$ cat src/rtl/lfsr_chk_pkg.sv
// lfsr_chk_pkg: state type, byte width and LFSR prediction shared by lfsr_checker
package lfsr_chk_pkg;
  localparam int LFSR_W = 8;
  typedef enum logic [1:0] {SEARCH = 2'd0, SYNC = 2'd1, LOCKED = 2'd2} state_t;
  function automatic logic [LFSR_W-1:0] lfsr_next(input logic [LFSR_W-1:0] x, input logic [2:0] t1, input logic [2:0] t2);
    return {x[0] ^ x[t1] ^ x[t2], x[LFSR_W-1:1]};
  endfunction
endpackage

$ cat src/rtl/lfsr_chk_popcnt.sv
// lfsr_chk_popcnt: combinational population count of one LFSR byte
module lfsr_chk_popcnt
  import lfsr_chk_pkg::*;
(
  input  logic [LFSR_W-1:0] x,
  output logic [3:0]        cnt
);
  always_comb begin
    cnt = '0;
    for (int i = 0; i < LFSR_W; i++) cnt = cnt + {3'd0, x[i]};
  end
endmodule

$ cat config.mk
export PLATFORM = asap7
export DESIGN_NAME = lfsr_chk_popcnt
export DESIGN_NICKNAME = d
export VERILOG_FILES = /design/src/rtl/lfsr_chk_pkg.sv /design/src/rtl/lfsr_chk_popcnt.sv
export SDC_FILE = /design/constraint.sdc
export NUM_CORES = 1
export LEC_CHECK = 0
export ABC_AREA = 1
export BUFFER_PORTS_ARGS = -buffer_cell BUFx2_ASAP7_75t_R
export CORE_AREA = 1 1 5.1 5.3
export CORNER = TC
export DETAILED_ROUTE_END_ITERATION = 8
export DIE_AREA = 0 0 6.1 6.3
export SYNTH_ARGS = -nofsm -noshare
export SYNTH_HDL_FRONTEND = slang
export SYNTH_SLANG_ARGS = --single-unit
$ cat constraint.sdc
# times in ps, capacitances in fF
create_clock -name vclk -period 670
set_input_delay 100.5 -clock vclk [all_inputs]
set_output_delay 100.5 -clock vclk [all_outputs]
set_load 5 [all_outputs]
==> results of run 1 <==
[through the flow]
step                      cell area [sq um]  hold WS [ps]  total power, W  setup slack [ps]
after floorplan                        2.41           231       0.0000151               110
after global placement                 4.33           270       0.0000211               117
after detailed placement               4.33           271       0.0000212               116
after CTS                              4.33           270       0.0000212               115
after global routing                   4.33           271       0.0000218               103
final                                  4.33           270       0.0000208               123
[how the worst max path moves through the flow]
stage	cells past startpoint	from	endpoint	slack [ps]
3_5_place_dp	13	x[1]	cnt[2]	116
5_1_grt	13	x[1]	cnt[2]	103
4_1_cts	13	x[1]	cnt[2]	115
2_1_floorplan	10	x[1]	cnt[2]	110
3_3_place_gp	13	x[1]	cnt[2]	117
6_report	13	x[1]	cnt[2]	123
[power groups by stage]
stage / clock network (W) / registers, W / logic (W)
detailed placement: 0 / 0 / 0.0000212
global route: 0 / 0 / 0.0000218
global placement: 0 / 0 / 0.0000211
finish: 0 / 0 / 0.0000208
floorplan: 0 / 0 / 0.0000151
CTS: 0 / 0 / 0.0000212
[cell usage in the layout (no fill, tap or decap)]
| cell | n |
|---|---|
| BUFx3_ASAP7_75t_R | 2 |
| NAND2x2_ASAP7_75t_R | 1 |
| INVx2_ASAP7_75t_R | 1 |
| INVx1_ASAP7_75t_R | 11 |
| OAI21x1_ASAP7_75t_R | 2 |
| AND2x2_ASAP7_75t_R | 1 |
| XOR2x2_ASAP7_75t_R | 1 |
| NOR2x1_ASAP7_75t_R | 1 |
| BUFx2_ASAP7_75t_R | 12 |
| XOR2x1_ASAP7_75t_R | 1 |
| FAx1_ASAP7_75t_R | 4 |
| NAND3x1_ASAP7_75t_R | 1 |
[cell type report]
cell class | count | area [sq um]
Fill cell | 102 | 12.1
Inverter | 12 | 0.539
Multi-Input combinational cell | 12 | 1.87
Timing Repair Buffer | 14 | 1.05
Tap cell | 30 | 0.875
[routing by layer]
layer / routed length, um / part of all wire
M5: 5 / 0.14
M6: 0 / 0
M2: 10 / 0.29
M7: 0 / 0
M3: 14 / 0.40
M4: 5 / 0.14
[cell families (layout without fill, tap and decap cells)]
kind of cell,Yosys count,in the layout,share of synthesized area
and+or+nand+nor,4,4,0.200
adders and majority gates,4,4,0.339
AOI/OAI and AO/OA,2,2,0.0970
buffers and inverters,12,26,0.224
xor gates and xnor gates,2,2,0.139
==> flow_summary.yaml, run 1 <==
power:
  clock_network_power_share: 0
  power_switching_w: 0.0000120
  leakage_nw: 2.35
  design_internal_power_w: 0.00000880
  power.ir.vdd_worst_v: 0.00129
  switching_share: 0.577
  power.share.sequential: 0
  pwr-share-comb: 1.000
  power_density_nw_per_um2: 4810
global_routing:
  use_m2: 0.0225
  grt_util_m4: 0.00803
  grt_first_pass_wirelength_um: 69
  grt_pass1_vias: 215
  globalRoute.totalOverflow: 0
  globalRoute.busiestLayer: "M3"
  track_usage: 0.0131
  maximum_number_of_pins_on_one_net_before_global_route_repair: 4
  grt_util_m3: 0.0252
hold_path:
  holdPathStages: 3
  hp-start: "x[2]"
  hold_end: "cnt[0]"
  hold_path.class: "input pin to output port"
synthesis:
  yosys.cell_count.top_type: "INVx1_ASAP7_75t_R"
  largest_area_contributor_in_the_netlist: "FAx1_ASAP7_75t_R"
  synth.top_cell.area_share: 0.339
  most_area_consuming_cells_after_synthesis: "FAx1_ASAP7_75t_R 34%, INVx1_ASAP7_75t_R 20%, OAI21x1_ASAP7_75t_R 9.7%, XOR2x1_ASAP7_75t_R 7.3%, NAND3x1_ASAP7_75t_R 6.7%"
  synth.avg_cell_area_sq_um: 0.100
  count_of_distinct_cell_types_in_the_synthesized_netlist: 10
  synth.yosys.warnings: 1
  synth.net_count: 36
  yosysSeqAreaShare: 0
  synth_top_cells_by_count: "11 x INVx1_ASAP7_75t_R, 4 x FAx1_ASAP7_75t_R, 2 x OAI21x1_ASAP7_75t_R"
  syn-instance-count: 24
  netlist_area_sq_um: 2.41
finish:
  n_sequential_cell: 0
  fraction_of_final_layout_cells_with_drive_strength_greater_than_1: 0.474
  final_core_util: 0.264
  synthToLayoutAreaGrowth_pct: 80.0
  finalNonFillerCells: 68
  final_net_count: 52
  antenna_cells: 0
  regArea_sq_um: 0
  layout.clock_buffers: 0
detailed_routing:
  ant_nets: 0
  drc_errors: 0
  wirelength_um: 35
  vias: 179
  wl_per_cell_um: 0.515
  initialDrtViolationCount: 4
  drt_pass_1_iters: 2
  avgViaCountPerCell: 2.63
setup_path:
  most_frequent_cell_on_the_critical_path: "FAx1_ASAP7_75t_R"
  crit_slowest_cell: "FAx1_ASAP7_75t_R"
  critPathBufInv: 7
  crit_path_max_fanout: 3
  worst_ep_arrival_time_ps: 446
  path_class: "input pin to output port"
  worst_path_dominant_cell_family: "adder cells"
  critPathMaxStageDelay_ps: 61
  critical_path_required_ps: 570
  timing.critical_path.to_type: "output port"
  crit_path_cell_trace: "BUFx2, INVx1, FAx1, INVx1, FAx1, INVx1, FAx1, FAx1, BUFx3, INVx2, NAND3x1, OAI21x1, BUFx2"
  worst_setup_path_start_kind: "input pin"
die:
  die_y_um: 6.30
  initial_core_utilization: 0.147
  die_width_um: 6.10
  pin_count: 12
  coreArea_sq_um: 16.4
  die-area_sq_um: 38.4
  row_count: 15
timing:
  slew_violations: 0
  grt_setup_unrepaired: "no"
  max_freq_mhz: 1830
  min_period_over_period: 0.816
  timing.final.hold_violations: 0
  min_period_ps: 547
  max_slew.worst_pin.slew_ps: 64.0
  setup_total_negative_slack_ps: 0
  setup_viol: 0
  timing.slew.headroom: 0.800
run:
  max-cap-violations: 0
clock_network:
  cts_resized: 0
  number_of_setup_buffers_added_after_cts: 0
  holdBufCountCts: 0
placed_design:
  port_buffers: 12
  placedCellCount: 68
  dp_hpwl_um: 42.7
  gp_congestion: 0.457
outcome:
  outcome: "completed"
(Power assumes the default switching activity.)
==> run 2, diff against run 1 <==
==> constraint.sdc (replaced) <==
# times in ps, capacitances in fF
create_clock -name vclk -period 466
set_input_delay 69.9 -clock vclk [all_inputs]
set_output_delay 69.9 -clock vclk [all_outputs]
set_load 5 [all_outputs]
==> flow_summary.yaml, run 2 (synthesis results as in run 1) <==
outcome:
  outcome: "finished, violations left"
  failed_checks: "setup timing"
global_routing:
  globalRoute.totalOverflow: 0
  maximum_number_of_pins_on_one_net_before_global_route_repair: 4
  grt_pass1_vias: 220
  grt_first_pass_wirelength_um: 78
  track_usage: 0.0144
power:
  power_density_nw_per_um2: 6980
  fin_total_pwr_w: 0.0000373
  leakage_nw: 4.11
  power.ir.vdd_worst_v: 0.00224
timing:
  worst_hold_check_slack_ps: 205
  post-route-worst-setup-slack_ps: -6.12
  max_freq_mhz: 2120
  grt_setup_unrepaired: "yes"
  min_period_over_period: 1.01
  timing.slew.headroom: 0.800
  setup_viol: 2
  max_slew.worst_pin.slew_ps: 63.9
  min_period_ps: 472
  timing.final.hold_violations: 0
  slew_violations: 0
die:
  die_width_um: 6.10
  die_y_um: 6.30
  coreArea_sq_um: 16.4
  pin_count: 12
  die-area_sq_um: 38.4
  initial_core_utilization: 0.147
  row_count: 15
setup_path:
  worst_setup_path_start_kind: "input pin"
  path_class: "input pin to output port"
  timing.critical_path.to_type: "output port"
  crit_path_max_fanout: 3
  worst_ep_arrival_time_ps: 402
  critical_path_required_ps: 396
  destination_of_the_critical_timing_path: "cnt[2]"
  critical_path.startpoint: "x[1]"
finish:
  antenna_cells: 0
  fraction_of_final_layout_cells_with_drive_strength_greater_than_1: 0.632
  synthToLayoutAreaGrowth_pct: 122
  layout.clock_buffers: 0
  final_common_cell: "INVx1_ASAP7_75t_R"
  fill_cells: 92
  regArea_sq_um: 0
  final_core_util: 0.325
  layout.cells.most_common_list: "8 x INVx1_ASAP7_75t_R, 6 x BUFx2_ASAP7_75t_R, 4 x FAx1_ASAP7_75t_R, 3 x BUFx6f_ASAP7_75t_R, 3 x BUFx3_ASAP7_75t_R"
  n_sequential_cell: 0
  final_net_count: 52
detailed_routing:
  avgViaCountPerCell: 2.91
  wl_per_cell_um: 0.544
  initialDrtViolationCount: 0
  wl_m3_um: 15
  route.m4.wl_um: 9
  drc_errors: 0
  maxUsedRoutingLayer: "M5"
  drt_pass_1_iters: 1
  ant_nets: 0
  wl_m2_um: 9
  wirelength_um: 37
  vias: 198
placed_design:
  gp_congestion: 0.457
  dp_hpwl_um: 42.1
  port_buffers: 12
  pre_cts_slack_ps: -65.9
clock_network:
  holdBufCountCts: 0
run:
  max-cap-violations: 0
hold_path:
  hold_path.class: "input pin to output port"
[run 2: changes by cell type in the layout (fill, tap and decap cells not counted), moves of 2 or more]
| cell | previous run | this run |
|---|---|---|
| BUFx6f_ASAP7_75t_R | 0 | 3 |
| BUFx12f_ASAP7_75t_R | 0 | 2 |
| INVx1_ASAP7_75t_R | 11 | 8 |
| BUFx2_ASAP7_75t_R | 12 | 6 |
[run 2: worst min path at each step]
stage               start      to  slack, ps  cells past startpoint
finish               x[2]  cnt[3]        205                      4
global route         x[2]  cnt[3]        208                      4
CTS                  x[2]  cnt[3]        205                      4
detailed placement   x[2]  cnt[0]        209                      3
global placement     x[2]  cnt[0]        209                      3
floorplan            x[2]  cnt[0]        170                      1
[run 2: worst max-delay path: stages]
cell,delay (ps)
BUFx12f_ASAP7_75t_R,13
INVx8_ASAP7_75t_R,5
FAx1_ASAP7_75t_R,57
INVx1_ASAP7_75t_R,17
FAx1_ASAP7_75t_R,51
INVx1_ASAP7_75t_R,17
FAx1_ASAP7_75t_R,30
FAx1_ASAP7_75t_R,49
BUFx3_ASAP7_75t_R,30
INVx3_ASAP7_75t_R,10
NAND3x2_ASAP7_75t_R,12
OAI21x1_ASAP7_75t_R,13
BUFx3_ASAP7_75t_R,24
[run 2: layer usage]
metal  up-vias  track usage
M1          82            -
M2         100       0.0246
M3          12       0.0269
M4           4       0.0138
M5           0      0.00653
M6           0            0
M7           -            0
[run 2: area by class of cell]
cell class,instances,area (sq um),share of cell area
Multi-Input combinational cell,12,2.04,0.383
Tap cell,30,0.875,0.164
Inverter,12,0.758,0.142
Timing Repair Buffer,14,1.66,0.311
[run 2: where the power goes]
part	switching, W	total, W	internal, W	leakage (nW)
clock	0	0	0	0
combinational	0.0000195	0.0000373	0.0000177	4.11
sequential	0	0	0	0
total	0.0000195	0.0000373	0.0000177	4.11
[run 2: metrics by stage]
| stage | instances | instance area, sq um | setup TNS, ps |
|---|---|---|---|
| floorplan | 24 | 2.62 | -16.1 |
| global placement | 67 | 4.46 | -223 |
| detailed placement | 67 | 4.46 | -224 |
| global route | 68 | 5.34 | -65.7 |
| CTS | 68 | 5.34 | -41.6 |
| finish | 68 | 5.34 | -9.22 |
[run 2: what timing repair did]
action	4_1_cts	5_1_grt
setup buffers	1	0
endpoints found under the setup margin	4	3
gates resized for setup	22	0
pin swaps	6	6
==> run 3, diff against run 2 <==
--- a/config.mk
+++ b/config.mk
@@ -6,7 +6,7 @@
 export NUM_CORES = 1
 export LEC_CHECK = 0
 export ABC_AREA = 1
-export BUFFER_PORTS_ARGS = -buffer_cell BUFx2_ASAP7_75t_R
+export BUFFER_PORTS_ARGS = -buffer_cell BUFx4_ASAP7_75t_R
 export CORE_AREA = 1 1 5.1 5.3
 export CORNER = TC
 export DETAILED_ROUTE_END_ITERATION = 8
==> flow_summary.yaml, run 3 (synthesis results as in run 1) <==
setup_path:
  most_frequent_cell_on_the_critical_path: "FAx1_ASAP7_75t_R"
  worst_ep_arrival_time_ps: 400
  worst_setup_path_start_kind: "input pin"
  timing.critical_path.to_type: "output port"
  crit_path_cell_trace: "BUFx12f, INVx8, FAx1, INVx1, FAx1, INVx1, FAx1, FAx1, BUFx3, INVx3, NAND3x2, OAI21x1, BUFx6f"
  path_class: "input pin to output port"
  crit_slowest_cell: "FAx1_ASAP7_75t_R"
  critical_path_required_ps: 396
  crit_path_max_fanout: 3
  critPathMaxStageDelay_ps: 56
detailed_routing:
  wl_per_cell_um: 0.551
  drc_errors: 0
  drt_pass_1_iters: 2
  ant_nets: 0
  wl_m3_um: 16
  wl_m2_um: 11
  vias: 198
  wirelength_um: 38
  initialDrtViolationCount: 5
  avgViaCountPerCell: 2.87
  route.m4.wl_um: 7
finish:
  finished_layout_cell_area_sq_um: 5.64
  antenna_cells: 0
  final_common_cell: "INVx1_ASAP7_75t_R"
  n_sequential_cell: 0
  final_net_count: 53
  final_core_util: 0.344
  synthToLayoutAreaGrowth_pct: 135
  layout.clock_buffers: 0
  fraction_of_final_layout_cells_with_drive_strength_greater_than_1: 0.641
  regArea_sq_um: 0
  layout.cells.most_common_list: "8 x INVx1_ASAP7_75t_R, 6 x BUFx4_ASAP7_75t_R, 4 x FAx1_ASAP7_75t_R, 4 x BUFx6f_ASAP7_75t_R, 3 x BUFx3_ASAP7_75t_R"
power:
  power.ir.vdd_worst_v: 0.00213
  power_density_nw_per_um2: 7060
  leakage_nw: 4.60
timing:
  max_freq_mhz: 2130
  min_period_ps: 470
  timing.slew.headroom: 0.802
  slew_violations: 0
  timing.final.hold_violations: 0
  worst_hold_check_slack_ps: 206
  max_slew.worst_pin.slew_ps: 63.3
  setup_viol: 2
  post-route-worst-setup-slack_ps: -4.25
  grt_setup_unrepaired: "yes"
  min_period_over_period: 1.01
global_routing:
  maximum_number_of_pins_on_one_net_before_global_route_repair: 4
  track_usage: 0.0144
  globalRoute.totalOverflow: 0
  grt_first_pass_wirelength_um: 77
  grt_pass1_vias: 222
run:
  max-cap-violations: 0
hold_path:
  hp-start: "x[2]"
  hold_path.class: "input pin to output port"
  holdPathStages: 4
  hold_end: "cnt[3]"
die:
  die-area_sq_um: 38.4
  initial_core_utilization: 0.147
  die_width_um: 6.10
  die_y_um: 6.30
  row_count: 15
  coreArea_sq_um: 16.4
  pin_count: 12
placed_design:
  placed_area_sq_um: 4.81
  gp_congestion: 0.457
  dp_hpwl_um: 40.3
  port_buffers: 12
outcome:
  failed_checks: "setup timing"
  outcome: "finished, violations left"
clock_network:
  holdBufCountCts: 0
==> run 3: worst max path at each step <==
stage | startpoint | endpoint | slack [ps] | cells past startpoint
3_3_place_gp | x[1] | cnt[3] | -68 | 10
5_1_grt | x[1] | cnt[2] | -21 | 13
4_1_cts | x[0] | cnt[2] | -13 | 13
2_1_floorplan | x[1] | cnt[2] | -13 | 10
6_report | x[1] | cnt[2] | -4 | 13
3_5_place_dp | x[1] | cnt[3] | -69 | 10
==> run 3: timing repair <==
item                       in CTS  in global routing
setup buffers                   1                  1
resized for setup              17                  0
setup endpoints to repair       4                  3
pin swaps                       6                  6
==> run 3: routing by layer <==
metal,vias to the layer above,global-route usage,share of wire
M6,0,0,0
M5,0,0.00653,0.079
M2,98,0.0266,0.29
M4,4,0.0126,0.18
M3,12,0.0260,0.42
M1,84,-,-
M7,-,0,0
==> run 3: final cells by class <==
cell class,instances,area (sq um)
fill,99,10.8
inverter,12,0.744
multi-input combinational,12,2.04
tap,30,0.875
timing repair buffer,15,1.98
==> run 3: power breakdown <==
| group | internal, W | switching, W | leakage, nW |
|---|---|---|---|
| combinational | 0.0000200 | 0.0000198 | 4.60 |
| clock | 0 | 0 | 0 |
| sequential | 0 | 0 | 0 |
==> run 3: worst max-delay path, delay by kind of cell <==
family,cells,cell delay [ps]
AO/OA/AOI/OAI,1,16
adder cells (fa/ha/maj),4,186
buffers and inverters,7,114
AND/OR/NAND/NOR,1,12
==> run 3: per-stage QoR <==
step                total power, W  setup WS [ps]  instances  setup TNS (ps)
detailed placement       0.0000333          -69.2         67            -239
floorplan                0.0000225          -12.8         24           -16.1
global placement         0.0000332          -67.5         67            -232
finish                   0.0000398          -4.25         69           -5.48
global route             0.0000413          -20.9         69           -52.1
CTS                      0.0000400          -13.3         68           -27.5
